[src/rtl/sonar_echo_emu.sv]
// sonar_echo_emu: responder side of an HC-SR04 style trig/echo link.
// A trigger held for at least TRIG_MIN_US is answered, after a fixed burst
// delay, with an echo pulse whose width encodes dist_cm. An out-of-range
// distance gives a timeout-width echo. After the echo there is a holdoff.
// Ports:
//   clk, rst        clock, asynchronous active-high reset
//   trig            trigger from controller (asynchronous, synchronized here)
//   dist_cm [8:0]   emulated distance, captured when a trigger is accepted
//   ech             registered echo pulse
//   busy            high from trigger acceptance until holdoff ends
//   done            one-cycle pulse on the cycle ech falls
//   short_trig      one-cycle pulse when a too-short trigger is rejected
module sonar_echo_emu #(
  parameter int clk_freq    = 1_000_000,
  parameter int TRIG_MIN_US = 10,
  parameter int BURST_US    = 200,
  parameter int US_PER_CM   = 58,
  parameter int MIN_CM      = 2,
  parameter int MAX_CM      = 400,
  parameter int TIMEOUT_US  = 38000,
  parameter int HOLDOFF_US  = 10000
) (
  input  logic       clk,
  input  logic       rst,
  input  logic       trig,
  input  logic [8:0] dist_cm,
  output logic       ech,
  output logic       busy,
  output logic       done,
  output logic       short_trig
);

  localparam int CPU    = clk_freq / 1_000_000;
  localparam int TMIN   = TRIG_MIN_US * CPU;
  localparam int BCYC   = BURST_US * CPU;
  localparam int HCYC   = HOLDOFF_US * CPU;
  localparam int WIN    = MAX_CM * US_PER_CM * CPU;
  localparam int WTO    = TIMEOUT_US * CPU;
  localparam int WMAX   = (WIN > WTO) ? WIN : WTO;
  localparam int M1     = (WMAX > BCYC) ? WMAX : BCYC;
  localparam int M2     = (M1 > HCYC) ? M1 : HCYC;
  localparam int CMAX   = (M2 > TMIN) ? M2 : TMIN;
  localparam int CW     = $clog2(CMAX + 1);

  localparam logic [CW-1:0] TMIN_C   = CW'(TMIN);
  localparam logic [CW-1:0] BLAST_C  = CW'(BCYC - 1);
  localparam logic [CW-1:0] HCYC_C   = CW'(HCYC);
  localparam logic [CW-1:0] WTO_C    = CW'(WTO);
  localparam logic [CW-1:0] PERCM_C  = CW'(US_PER_CM * CPU);
  localparam logic [CW-1:0] ONE_C    = CW'(1);
  localparam logic [CW-1:0] ARMLOW_C = CW'(2);

  typedef enum logic [2:0] {
    ARM, IDLE, TRIG_HI, BURST, ECHO, HOLDOFF
  } state_t;

  state_t        state_q;
  logic [CW-1:0] cnt_q;
  logic [CW-1:0] w_q;
  logic [CW-1:0] w_d;
  logic [8:0]    dist_cl;
  logic          trig_m_q, trig_s_q;
  logic          ech_q, busy_q, done_q, short_q;

  assign ech        = ech_q;
  assign busy       = busy_q;
  assign done       = done_q;
  assign short_trig = short_q;

  // Echo width for the current dist_cm: clamp low, timeout when above range.
  always_comb begin
    dist_cl = dist_cm;
    if (dist_cm < 9'(MIN_CM)) dist_cl = 9'(MIN_CM);
    if (dist_cm > 9'(MAX_CM)) w_d = WTO_C;
    else                      w_d = CW'(dist_cl) * PERCM_C;
  end

  always_ff @(posedge clk or posedge rst) begin
    if (rst) begin
      state_q  <= ARM;
      cnt_q    <= '0;
      w_q      <= '0;
      trig_m_q <= 1'b0;
      trig_s_q <= 1'b0;
      ech_q    <= 1'b0;
      busy_q   <= 1'b0;
      done_q   <= 1'b0;
      short_q  <= 1'b0;
    end else begin
      trig_m_q <= trig;
      trig_s_q <= trig_m_q;
      done_q   <= 1'b0;
      short_q  <= 1'b0;
      case (state_q)
        // Require three consecutive low samples: the synchronizer comes out
        // of reset at 0, so a trig held high through reset only shows up on
        // trig_s two cycles later and must not be mistaken for "low".
        ARM: begin
          if (trig_s_q) begin
            cnt_q <= '0;
          end else if (cnt_q == ARMLOW_C) begin
            state_q <= IDLE;
            cnt_q   <= '0;
          end else begin
            cnt_q <= cnt_q + ONE_C;
          end
        end
        IDLE: begin
          if (trig_s_q) begin
            state_q <= TRIG_HI;
            cnt_q   <= ONE_C;
          end
        end
        TRIG_HI: begin
          if (trig_s_q) begin
            if (cnt_q < TMIN_C) cnt_q <= cnt_q + ONE_C;
          end else if (cnt_q >= TMIN_C) begin
            w_q     <= w_d;
            busy_q  <= 1'b1;
            state_q <= BURST;
            cnt_q   <= ONE_C;  // the trig_s falling edge cycle counts as 1
          end else begin
            short_q <= 1'b1;
            state_q <= IDLE;
            cnt_q   <= '0;
          end
        end
        BURST: begin
          if (cnt_q == BLAST_C) begin
            ech_q   <= 1'b1;
            state_q <= ECHO;
            cnt_q   <= ONE_C;
          end else begin
            cnt_q <= cnt_q + ONE_C;
          end
        end
        ECHO: begin
          if (cnt_q == w_q) begin
            ech_q   <= 1'b0;
            done_q  <= 1'b1;
            state_q <= HOLDOFF;
            cnt_q   <= ONE_C;
          end else begin
            cnt_q <= cnt_q + ONE_C;
          end
        end
        HOLDOFF: begin
          if (cnt_q == HCYC_C) begin
            busy_q  <= 1'b0;
            state_q <= ARM;
            cnt_q   <= '0;
          end else begin
            cnt_q <= cnt_q + ONE_C;
          end
        end
        default: begin
          state_q <= ARM;
          cnt_q   <= '0;
        end
      endcase
    end
  end

endmodule
[config.mk]
export PLATFORM = ihp-sg13g2
export DESIGN_NAME = sonar_echo_emu
export DESIGN_NICKNAME = d
export VERILOG_FILES = /design/src/rtl/sonar_echo_emu.sv
export SDC_FILE = /design/constraint.sdc
export NUM_CORES = 1
export LEC_CHECK = 0
export ABC_AREA = 1
export BUFFER_PORTS_ARGS = -buffer_cell sg13g2_buf_2
export CORE_MARGIN = 20
export CORE_UTILIZATION = 46
export DETAILED_ROUTE_END_ITERATION = 6
export SYNTH_ARGS = -nofsm -noshare
export SYNTH_HDL_FRONTEND = slang
export SYNTH_SLANG_ARGS = --single-unit
[constraint.sdc]
create_clock -name clk -period 2.29 [get_ports clk]
set_clock_uncertainty 0.05 [all_clocks]
set_input_delay 0.458 -clock clk [delete_from_list [all_inputs] [get_ports clk]]
set_output_delay 0.458 -clock clk [all_outputs]
set_load 0.02 [all_outputs]
# ---- Word-level counts from Yosys, hierarchy flattened
# Index checks and enable logic that the tools add are counted.
dict set report classes {
  add_sub_neg 1
  multipliers 1
  div 0
  magnitude_cmp 4
  eq_ne 18
  n_shift 0
  mux 33
  bitwise 1
  reduce_logical 8
}
# op count
set ops {}
lappend ops {{2-to-1 mux 16 bit} 9}
lappend ops {{one-hot mux 16 bit (6 select lines)} 1}
lappend ops {{2-to-1 mux 3 bit} 7}
lappend ops {{one-hot mux 3 bit (6 select lines)} 1}
lappend ops {{adder 16 x 1 -> 16 bit, second input constant} 1}
lappend ops {{equality test 16 x 14 -> 1 bit, second input constant} 1}
lappend ops {{equality test 16 bit} 1}
lappend ops {{equality test 16 x 2 -> 1 bit, second input constant} 1}
lappend ops {{equality test 16 x 8 -> 1 bit, second input constant} 1}
lappend ops {{greater-or-equal comparator 16 x 4 -> 1 bit, second input constant} 1}
lappend ops {{less-than comparator 16 x 4 -> 1 bit, second input constant} 1}
lappend ops {{!= test 2 bit, second input constant} 8}
lappend ops {{multiplier 9 x 5 -> 14 bit, second input constant} 1}
lappend ops {{2-to-1 mux 1 bit} 11}
lappend ops {{greater-than comparator 9 bit, second input constant} 1}
lappend ops {{less-than comparator 9 x 2 -> 1 bit, second input constant} 1}
lappend ops {{2-to-1 mux 9 bit} 1}
lappend ops {{AND reduction 7 bit} 1}
lappend ops {{equality test 3 x 2 -> 1 bit, second input constant} 2}
lappend ops {{equality test 3 bit, second input constant} 2}
lappend ops {{AND reduction 3 bit} 2}
lappend ops {{one-hot mux 1 bit (2 select lines)} 2}
lappend ops {{AND reduction 4 bit} 1}
lappend ops {{nonzero test 2 bit} 2}
lappend ops {{6 further kinds} 6}
dict set report totals {
  register_bits 41
  latchBits 0
  mem_bits_rw 0
  rom_bits 0
  in_bits 12
  output_inout_bits 4
  elab_cells 75
  n_memories 0
}

# ---- Depth between registers and ports, before layout
# Gate-level depths: netlist of run 1.
dict set report depth {
  depth_word 4
  ltp_mapped 26
  depth_no_buf 25
}

# ---- Least setup slack after synthesis of run 1
# OpenSTA, ideal clock, no wires.
dict set report synth_path {
  kind {input to register}
  from {input port dist_cm[2]}
  to {register w_q[13]}
  setup_time_ps 117
  arrival_ps 1818
  t_required_ps 2123
  path_slack_ps 305
  path_stages 20
  n_path_buf 1
  cell_sequence {buf_16 nor2_1 nand2_1 nor2_2 nor3_1 o21ai_1 nand2_2 xnor2_1 xor2_1 xnor2_1 nor2_2 nand2_2 nand2_2 nand2_2 nand2_2 nand2_2 nand2_2 nor2b_2 nand2_1 nand2_1}
}
dict set report synth_between {
  elab_chain_len 4
  word_cells_on_any_way 5
  classes_between {1 x mul; 2 x order compare; 2 x mux}
}
# element line
set synth_lines {}
lappend synth_lines {{start, declared} 26} ;# input logic [8:0] dist_cm,
lappend synth_lines {{less-than comparator 9 x 2 -> 1 bit} 73} ;# if (dist_cm < 9'(MIN_CM)) dist_cl = 9'(MIN_CM);
lappend synth_lines {{2-to-1 mux 9 bit} 73}
lappend synth_lines {{multiplier 9 x 5 -> 14 bit} 75} ;# else w_d = CW'(dist_cl) * PERCM_C;
lappend synth_lines {{2-to-1 mux 16 bit *} 74} ;# if (dist_cm > 9'(MAX_CM)) w_d = WTO_C;
lappend synth_lines {{end signal, assigned} 118} ;# w_q <= w_d;
lappend synth_lines {{end, declared} 59} ;# logic [CW-1:0] w_q;
# Mark *: on every way between the ends. The rest lies on a longest branch, timed or not.
# A chain may end at the register's enable or synchronous reset.

# ---- Worst setup path in the final report of run 1
dict set report layout_path {
  from {input port dist_cm[4]}
  to {register w_q[12]}
}
# Same word-level chain as after synthesis.

==> results.py, run 1 <==
metrics = {
    "timing": {
        "rsz0062_at_grt": "false",
        "min_period_ps": 2054,
        "drv_fanout": 0,
        "final.setup.worst_slack_ps": 235.9,
        "setup-violations-final": 0,
        "timing.max_slew.rel_slack_pct": 87.42,
        "hold_violations": 0,
        "min_period_over_period_pct": 89.70,
        "tns_setup_ps": 0,
        "drv_slew": 0,
        "tightest_slew_ps": 315.4,
        "maxClockFrequency_ghz": 0.4868,
    },
    "pwr": {
        "power_leakage_nw": 416.3,
        "power.density_nw_per_um2": 345.1,
        "vdd_ir_drop_max_mv": 4.413,
        "p_total_w": 0.002047,
    },
    "layout": {
        "final_layout_size_suffix_gt1_share_pct": 15.88,
        "fill_cells": 777,
        "n_antenna_cell": 0,
        "layout.cells.non_filler": 485,
        "multi_input_area_um2": 3186,
        "final-seq-area_um2": 1960,
        "nets": 499,
        "synthToLayoutAreaGrowth_pct": 1.648,
    },
    "grt": {
        "global_route.usage.total_pct": 5.880,
        "grt_max_degree": 9,
        "number_of_global_route_vias_before_repair": 2904,
        "grt_pass1_wl_um": 16160,
        "grt_antenna_before_repair": 0,
        "global_route.overflow_total": 0,
    },
    "routing": {
        "residual_drc": 0,
        "wl_um": 9435,
        "detailed_route_vias_per_instance": 5.872,
        "routed_wire_per_std_cell_um": 19.45,
        "drtAntennaViolNets": 0,
        "drt_iter0_drc": 124,
        "route.vias.total": 2848,
        "firstDrtPassIters": 5,
    },
    "cts": {
        "worst_path_clk_slew_ps": 40,
        "cts_resized": 0,
        "cts_made_buffers": 9,
        "cts.repair_timing.setup_buffer_count": 0,
        "total_number_of_h_tree_levels": 3,
        "clkLatencyLatePin_ps": 230,
        "tritoncts_clock_tree": "built",
        "post_cts_hold_buffer_count": 0,
        "cts_num_sinks": 40,
        "maximum_buffer_depth_of_the_clock_tree": 2,
        "clock_tree.root_cell": "sg13g2_buf_4",
    },
    "worst_setup_path": {
        "worst_setup_path_start_kind": "input pin",
        "timing.critical_path.from": "dist_cm[4]",
        "r2r_slack_ps": 320,
        "criticalPathCategory": "input pin to flop",
        "critical_path.reg2reg.startpoint": "cnt_q[11]$_DFFE_PP0P_",
        "critical_path_depth": 18,
        "critical_path_at_ps": 2110,
        "worstPathMaxFanout": 4,
        "worst_r2r_path_depth": 17,
        "critPathCapture": "w_q[12]$_DFFE_PP0P_",
        "path_common_cell": "sg13g2_nand2_2",
        "slowest_delay_ps": 180,
        "critical_path_required_ps": 2340,
        "crit_buf_inv": 1,
        "critPathCaptureType": "flop",
        "cp_cell_sequence": "buf_2 -> nor2_2 -> nand2_1 -> nor2_2 -> nor3_1 -> o21ai_1 -> nand2_2 -> xnor2_1 -> xor2_1 -> xnor2_1 -> nor2_2 -> nand2_2 -> nand2_2 -> nand2_2 -> nand2_2 -> nor2_1 -> nor3_1 -> a21oi_1",
        "crit_family": "simple AND/OR/NAND/NOR gates",
        "critical-path-slowest-cell": "sg13g2_xor2_1",
        "r2r_end": "cnt_q[13]$_DFFE_PP0P_",
    },
    "logic_synthesis": {
        "seq_area_frac_synth_pct": 33.57,
        "synth_seq_cells": 40,
        "synth_instances": 460,
        "post_synth_top_flop": "sg13g2_dfrbpq_1",
        "mappedNetlistNets": 472,
        "synthDistinctLibCells": 32,
        "post_synth_instance_area_um2": 5837,
        "synth_warnings": 1,
        "post_synthesis_mean_instance_area_um2": 12.69,
    },
    "die": {
        "floorplan.die.width_um": 152.6,
        "starting_utilization_of_the_core_area_pct": 47.41,
        "io-pin-count": 16,
        "design.die.area_um2": 23300,
        "num_tap_cells": 0,
        "die_height_um": 152.6,
        "fp-row-count": 29,
        "placeableCoreArea_um2": 12310,
    },
    "placed_design": {
        "dpl.hpwl_um": 7894,
        "post_place_setup_slack_ps": 22.33,
        "globalplace.congestion": 0.4733,
        "place_inst": 476,
        "io_buffers": 15,
    },
    "status": {
        "outcome": "complete, no violations",
    },
    "worst_hold_path": {
        "timing.hold.worst.class": "flop to flop",
    },
    "flow_run": {
        "drv.max_cap_violation_count": 0,
    },
}
==> logic make-up after synthesis <==
family                 Yosys count  synth area share, %
AND/OR/NAND/NOR                239                36.06
buffers and inverters           87                11.84
AO/OA/AOI/OAI                   58                9.567
flip-flops                      40                33.57
XOR/XNOR                        36                8.953
==> synthesized netlist by cell type (2+ instances only) <==
cell type	instances	area, µm²
sg13g2_inv_1	68	370.1
sg13g2_nand2_1	66	479.0
sg13g2_nor2_1	56	406.4
sg13g2_dfrbpq_1	40	1960
sg13g2_nand2_2	29	315.7
sg13g2_xnor2_1	28	406.4
sg13g2_a21oi_1	25	226.8
sg13g2_nor3_1	23	208.7
sg13g2_o21ai_1	19	172.4
sg13g2_nand3_1	14	127.0
sg13g2_a22oi_1	12	130.2
sg13g2_nand2b_1	9	81.65
sg13g2_nor2_2	9	97.98
sg13g2_xor2_1	8	116.1
sg13g2_nand4_1	7	76.20
sg13g2_nor2b_1	7	63.50
sg13g2_nor4_1	6	65.32
sg13g2_buf_8	5	117.9
sg13g2_buf_1	4	29.03
sg13g2_inv_2	4	29.03
sg13g2_buf_4	3	43.55
sg13g2_and2_1	2	18.14
sg13g2_and3_1	2	25.40
sg13g2_buf_16	2	90.72
sg13g2_nand2b_2	2	29.03
sg13g2_nor2b_2	2	25.40
sg13g2_nor3_2	2	32.66
sg13g2_nor4_2	2	43.55
==> layer usage <==
layer,wire length (µm),vias to the layer above,share of wire (%),GRT usage (%)
Metal5,29,-,0.31,0
Metal3,4451,65,47,10.19
Metal4,225,2,2.4,0
Metal1,-,1545,-,-
Metal2,4728,1236,50,13.72
==> how the worst min path moves through the flow <==
stage	start	to	slack [ps]	cells past startpoint
floorplan	trig_m_q$_DFF_PP0_	trig_s_q$_DFF_PP0_	130	0
detailed placement	trig_m_q$_DFF_PP0_	trig_s_q$_DFF_PP0_	140	0
CTS	trig_m_q$_DFF_PP0_	trig_s_q$_DFF_PP0_	150	0
finish	trig_m_q$_DFF_PP0_	trig_s_q$_DFF_PP0_	150	0
global route	trig_m_q$_DFF_PP0_	trig_s_q$_DFF_PP0_	160	0
global placement	trig_m_q$_DFF_PP0_	trig_s_q$_DFF_PP0_	140	0
==> through the flow <==
stage / cell area, µm² / util [%] / hold slack, ps
floorplan: 5837 / - / 133.6
global placement: 5802 / 47.13 / 135.1
detailed placement: 5802 / 47.13 / 136.5
finish: 5933 / 48.19 / 150.2
CTS: 5933 / 48.19 / 151.7
global route: 5933 / 48.19 / 160.4
==> registers in the layout, indices dropped and copies added, names as in the netlist <==
| name | flops |
|---|---|
| busy | 1 |
| cnt_q | 16 |
| done | 1 |
| ech | 1 |
| short_trig | 1 |
| state_q | 3 |
| trig_m_q | 1 |
| trig_s_q | 1 |
| w_q | 15 |
==> final cells by class <==
type	instances	area share, %
flip-flops and latches	40	33.03
repair buffers	30	4.159
inverters	73	6.911
multi-input cells	333	53.70
clock buffers	9	2.202
==> power by group <==
group          internal, W  total [W]  switching [W]
combinational     0.000253   0.000691       0.000438
clock             0.000144   0.000287       0.000143
sequential         0.00102    0.00107      0.0000489
==> layout by cell type (no fill, tap or decap), types with 16 or more instances in the layout <==
cell / n
sg13g2_nor2_1: 56
sg13g2_nand2_2: 29
sg13g2_xnor2_1: 28
sg13g2_inv_1: 68
sg13g2_buf_2: 16
sg13g2_nand2_1: 66
sg13g2_dfrbpq_1: 40
sg13g2_o21ai_1: 19
sg13g2_a21oi_1: 25
sg13g2_nor3_1: 23
No activity file was read; power rests on OpenSTA's default activity.
==> run 2: changes to the inputs <==
==> constraint.sdc (replaced) <==
create_clock -name clk -period 2.6 [get_ports clk]
set_clock_uncertainty 0.05 [all_clocks]
set_input_delay 0.52 -clock clk [delete_from_list [all_inputs] [get_ports clk]]
set_output_delay 0.52 -clock clk [all_outputs]
set_load 0.02 [all_outputs]
==> results.py, run 2 (same netlist as run 1, synthesis figures left out) <==
metrics = {
    "layout": {
        "largest_reg_flops": 16,
        "n_antenna_cell": 0,
        "fin_area_um2": 5880,
        "fill_cells": 761,
        "registers.top_by_ff_count": "cnt_q",
        "nets": 492,
        "layout.cells.most_common_list": "sg13g2_inv_1, sg13g2_nand2_1, sg13g2_nor2_1",
        "final_common_cell": "sg13g2_inv_1",
        "biggestRegsByFlops": "cnt_q (16), w_q (15), state_q (3)",
        "synthToLayoutAreaGrowth_pct": 0.7460,
        "final_layout_size_suffix_gt1_share_pct": 15.90,
    },
    "worst_setup_path": {
        "criticalPathCategory": "input pin to flop",
        "cp_cell_sequence": "buf_2 -> nor2_2 -> nand2_1 -> nor2_2 -> nor3_1 -> o21ai_1 -> nand2_2 -> xnor2_1 -> xor2_1 -> xnor2_1 -> nor2_2 -> nand2_2 -> nand2_2 -> nand2_2 -> nand2_2 -> nor2_1 -> nor3_1 -> a21oi_1",
        "r2r_slack_ps": 660,
        "path_common_cell": "sg13g2_nand2_2",
        "critPathCaptureType": "flop",
        "worstPathMaxFanout": 7,
        "critical_path_at_ps": 2190,
        "critical-path-slowest-cell": "sg13g2_xor2_1",
        "worst_setup_path_start_kind": "input pin",
        "critical_path_required_ps": 2660,
        "slowest_delay_ps": 190,
    },
    "placed_design": {
        "io_buffers": 15,
        "standard_cell_area_after_detailed_placement_um2": 5750,
        "dpl.hpwl_um": 7748,
        "globalplace.congestion": 0.4741,
        "post_place_setup_slack_ps": 250.3,
    },
    "routing": {
        "drt_iter0_drc": 153,
        "route.vias.total": 2764,
        "residual_drc": 0,
        "wl_um": 9398,
        "drtAntennaViolNets": 0,
        "routed_wire_per_std_cell_um": 19.66,
        "detailroute.wirelength.metal3_um": 4380,
        "firstDrtPassIters": 4,
        "metal2Wirelength_um": 4856,
        "detailed_route_vias_per_instance": 5.782,
        "metal4RoutedLength_um": 161,
    },
    "cts": {
        "cts_made_buffers": 9,
        "worst_path_clk_slew_ps": 40,
        "clock_tree.root_cell": "sg13g2_buf_4",
        "maximum_buffer_depth_of_the_clock_tree": 2,
        "total_number_of_h_tree_levels": 3,
        "clkLatencyLatePin_ps": 230,
        "post_cts_hold_buffer_count": 0,
        "cts.repair_timing.setup_buffer_count": 0,
        "cts_resized": 0,
        "cts_num_sinks": 40,
        "tritoncts_clock_tree": "built",
    },
    "grt": {
        "grt_pass1_wl_um": 16110,
        "global_route.usage.total_pct": 5.825,
        "number_of_global_route_vias_before_repair": 2944,
        "grt_max_degree": 9,
        "global_route.overflow_total": 0,
        "grt_antenna_before_repair": 0,
    },
    "timing": {
        "setup-violations-final": 0,
        "rsz0062_at_grt": "false",
        "hold_violations": 0,
        "min_period_over_period_pct": 81.60,
        "tightest_slew_ps": 336.7,
        "timing.hold.ws_ps": 149.7,
        "final.setup.worst_slack_ps": 478.5,
        "maxClockFrequency_ghz": 0.4714,
        "timing.max_slew.rel_slack_pct": 86.57,
        "min_period_ps": 2122,
        "tns_setup_ps": 0,
        "drv_slew": 0,
        "drv_fanout": 0,
    },
    "flow_run": {
        "drv.max_cap_violation_count": 0,
    },
    "die": {
        "num_tap_cells": 0,
        "starting_utilization_of_the_core_area_pct": 47.41,
        "floorplan.die.width_um": 152.6,
        "io-pin-count": 16,
        "design.die.area_um2": 23300,
        "die_height_um": 152.6,
        "fp-row-count": 29,
        "placeableCoreArea_um2": 12310,
    },
    "pwr": {
        "power_leakage_nw": 423.4,
        "power.density_nw_per_um2": 308.0,
        "vdd_ir_drop_max_mv": 5.166,
    },
    "worst_hold_path": {
        "timing.hold.worst.class": "flop to flop",
    },
    "status": {
        "outcome": "complete, no violations",
    },
}
==> run 2: critical path: cells and delay by family <==
kind                      cells  cell delay [ps]
and+or+nand+nor              12              900
xor gates and xnor gates      3              440
AOI/OAI and AO/OA             2              210
buffers and inverters         1              100
==> run 2: routing by layer <==
layer   GRT usage (%)  share of wire, %
Metal5              0                 0
Metal4              0               1.7
Metal3          9.970                47
Metal2          13.76                52
==> run 2: final timing paths <==
check | start | end | depth (start not counted)
max | dist_cm[4] | w_q[12]$_DFFE_PP0P_ | 18
min | trig_m_q$_DFF_PP0_ | trig_s_q$_DFF_PP0_ | 0
max reg2reg | cnt_q[14]$_DFFE_PP0P_ | cnt_q[13]$_DFFE_PP0P_ | 17
min reg2reg | trig_m_q$_DFF_PP0_ | trig_s_q$_DFF_PP0_ | 0
max in group asynchronous | rst | w_q[4]$_DFFE_PP0P_ | 4
min in group asynchronous | rst | cnt_q[10]$_DFFE_PP0P_ | 2
==> run 2: layout make-up <==
| class | count | area [µm²] | area share (%) |
|---|---|---|---|
| multi-input cells | 333 | 3186 | 54.18 |
| inverters | 73 | 410.1 | 6.973 |
| clock buffers | 9 | 130.6 | 2.222 |
| repair buffers | 23 | 194.1 | 3.301 |
| flip-flops and latches | 40 | 1960 | 33.32 |
==> run 2: metrics by stage <==
step / util (%) / instances / total power [W]
floorplan: - / 460 / 0.001442
global placement: 46.70 / 469 / 0.001547
detailed placement: 46.70 / 469 / 0.001557
CTS: 47.76 / 478 / 0.001817
global route: 47.76 / 478 / 0.001927
finish: 47.76 / 478 / 0.001811
==> run 2: where the power goes <==
part | internal, W | switching, W
combinational | 0.000221 | 0.000390
clock | 0.000127 | 0.000132
sequential | 0.000898 | 0.0000422
total | 0.00125 | 0.000565
==> run 3: changes to the inputs <==
==> constraint.sdc (replaced) <==
create_clock -name clk -period 2.2 [get_ports clk]
set_clock_uncertainty 0.05 [all_clocks]
set_input_delay 0.44 -clock clk [delete_from_list [all_inputs] [get_ports clk]]
set_output_delay 0.44 -clock clk [all_outputs]
set_load 0.02 [all_outputs]
==> results.py, run 3 (same netlist as run 1, synthesis figures left out) <==
metrics = {
    "timing": {
        "min_period_ps": 2032,
        "final.setup.worst_slack_ps": 167.9,
        "tns_setup_ps": 0,
        "setup-violations-final": 0,
        "tightest_slew_ps": 343.1,
        "drv_fanout": 0,
        "maxClockFrequency_ghz": 0.4921,
        "drv_slew": 0,
        "timing.max_slew.rel_slack_pct": 86.32,
        "hold_violations": 0,
        "min_period_over_period_pct": 92.37,
    },
    "worst_setup_path": {
        "path_common_cell": "sg13g2_nand2_2",
        "cp_cell_sequence": "buf_2 -> nor2_2 -> nand2_2 -> nor2_2 -> buf_1 -> nor2_2 -> nand2_2 -> nand2_2 -> nand2_2 -> nand3_1 -> nand2_1 -> nand2_1 -> nand2_1 -> nand2_2 -> nand2_2 -> nor2b_2 -> nand3_1 -> nand2_2 -> nand2_2 -> nand2_2 -> nand2_2 -> nand2_2 -> nand2_1 -> nand2_1",
        "r2r_end": "cnt_q[13]$_DFFE_PP0P_",
        "worst_r2r_path_depth": 17,
        "criticalPathCategory": "input pin to flop",
        "worst_setup_path_start_kind": "input pin",
        "critical_path.reg2reg.startpoint": "cnt_q[11]$_DFFE_PP0P_",
        "slowest_delay_ps": 150,
        "critPathCaptureType": "flop",
        "worstPathMaxFanout": 5,
        "critical_path_required_ps": 2260,
        "critical_path_at_ps": 2090,
        "r2r_slack_ps": 200,
        "critical-path-slowest-cell": "sg13g2_nand3_1",
    },
    "routing": {
        "firstDrtPassIters": 4,
        "residual_drc": 0,
        "drtAntennaViolNets": 0,
        "route.vias.total": 2862,
        "detailed_route_vias_per_instance": 5.690,
        "routed_wire_per_std_cell_um": 19.24,
        "wl_um": 9677,
        "drt_iter0_drc": 162,
    },
    "grt": {
        "grt_max_degree": 9,
        "grt_antenna_before_repair": 0,
        "global_route.overflow_total": 0,
        "global_route.usage.total_pct": 5.914,
        "number_of_global_route_vias_before_repair": 2961,
        "grt_pass1_wl_um": 16270,
    },
    "worst_hold_path": {
        "holdPathStages": 0,
        "hold-path-endpoint": "trig_s_q$_DFF_PP0_",
        "timing.hold.worst.class": "flop to flop",
        "timing.hold.worst.start": "trig_m_q$_DFF_PP0_",
    },
    "cts": {
        "maximum_buffer_depth_of_the_clock_tree": 2,
        "clkLatencyLatePin_ps": 220,
        "post_cts_hold_buffer_count": 0,
        "cts_num_sinks": 40,
        "clock_tree.root_cell": "sg13g2_buf_4",
        "total_number_of_h_tree_levels": 3,
        "tritoncts_clock_tree": "built",
        "worst_path_clk_slew_ps": 40,
        "cts_made_buffers": 9,
    },
    "die": {
        "die_height_um": 152.6,
        "design.die.area_um2": 23300,
        "starting_utilization_of_the_core_area_pct": 47.41,
        "placeableCoreArea_um2": 12310,
        "floorplan.die.width_um": 152.6,
        "num_tap_cells": 0,
        "fp-row-count": 29,
        "io-pin-count": 16,
    },
    "placed_design": {
        "post_place_setup_slack_ps": -113.2,
        "dpl.hpwl_um": 7988,
        "globalplace.congestion": 0.4739,
        "io_buffers": 15,
    },
    "layout": {
        "largest_reg_flops": 16,
        "final_common_cell": "sg13g2_inv_1",
        "registers.top_by_ff_count": "cnt_q",
        "n_antenna_cell": 0,
        "final_util_pct": 49.43,
        "synthToLayoutAreaGrowth_pct": 4.259,
        "nets": 517,
        "biggestRegsByFlops": "cnt_q (16), w_q (15), state_q (3)",
        "layout.cells.most_common_list": "sg13g2_inv_1, sg13g2_nand2_1, sg13g2_nor2_1",
        "final_layout_size_suffix_gt1_share_pct": 16.50,
    },
    "pwr": {
        "power.density_nw_per_um2": 354.9,
        "vdd_ir_drop_max_mv": 6.362,
        "power_leakage_nw": 404.5,
    },
    "flow_run": {
        "drv.max_cap_violation_count": 0,
    },
    "status": {
        "outcome": "complete, no violations",
    },
}
run 3: per-layer routing:
layer	track usage (%)	wire length, µm	vias to the layer above
Metal3	10.13	4573	35
Metal5	0	0	-
Metal1	-	-	1574
Metal4	0	153	0
Metal2	13.95	4949	1253
run 3: repair_timing:
item                                    CTS  global route
setup buffers                             0            11
gates resized for setup                   0             3
endpoints found under the hold margin     0             0
endpoints found under the setup margin    0             5
run 3: worst max-delay path, delay by kind of cell:
| family | cells | cell delay [ps] |
|---|---|---|
| buffers and inverters | 2 | 180 |
| and+or+nand+nor | 22 | 1460 |
run 3: layout make-up:
class                   instances  area, µm²
multi-input cells             333       3202
flip-flops and latches         40       1960
clock buffers                   9      130.6
fillers                       792       6227
inverters                      73      410.1
repair buffers                 48      382.8
run 3: worst max path at each step:
stage | to | start | slack [ps]
2_1_floorplan | w_q[13]$_DFFE_PP0P_ | dist_cm[2] | 230
3_3_place_gp | w_q[12]$_DFFE_PP0P_ | dist_cm[5] | -20
3_5_place_dp | w_q[12]$_DFFE_PP0P_ | dist_cm[5] | -110
4_1_cts | w_q[12]$_DFFE_PP0P_ | dist_cm[5] | 130
5_1_grt | w_q[13]$_DFFE_PP0P_ | dist_cm[5] | -20
6_report | w_q[13]$_DFFE_PP0P_ | dist_cm[5] | 170
run 3: stage by stage:
stage / hold slack (ps) / power, W / area [µm²] / std cells
2_1_floorplan: 133.6 / 0.001704 / 5837 / 460
3_3_place_gp: 136.0 / 0.001842 / 5859 / 483
3_5_place_dp: 137.5 / 0.001851 / 5859 / 483
4_1_cts: 150.7 / 0.002155 / 5989 / 492
5_1_grt: 155.1 / 0.002297 / 6086 / 503
6_report: 150.1 / 0.002160 / 6086 / 503
run 3: power breakdown:
| group | total [W] | switching (W) | internal, W |
|---|---|---|---|
| clock | 0.000299 | 0.000149 | 0.000150 |
| combinational | 0.000748 | 0.000468 | 0.000279 |
| sequential | 0.00111 | 0.0000516 | 0.00106 |
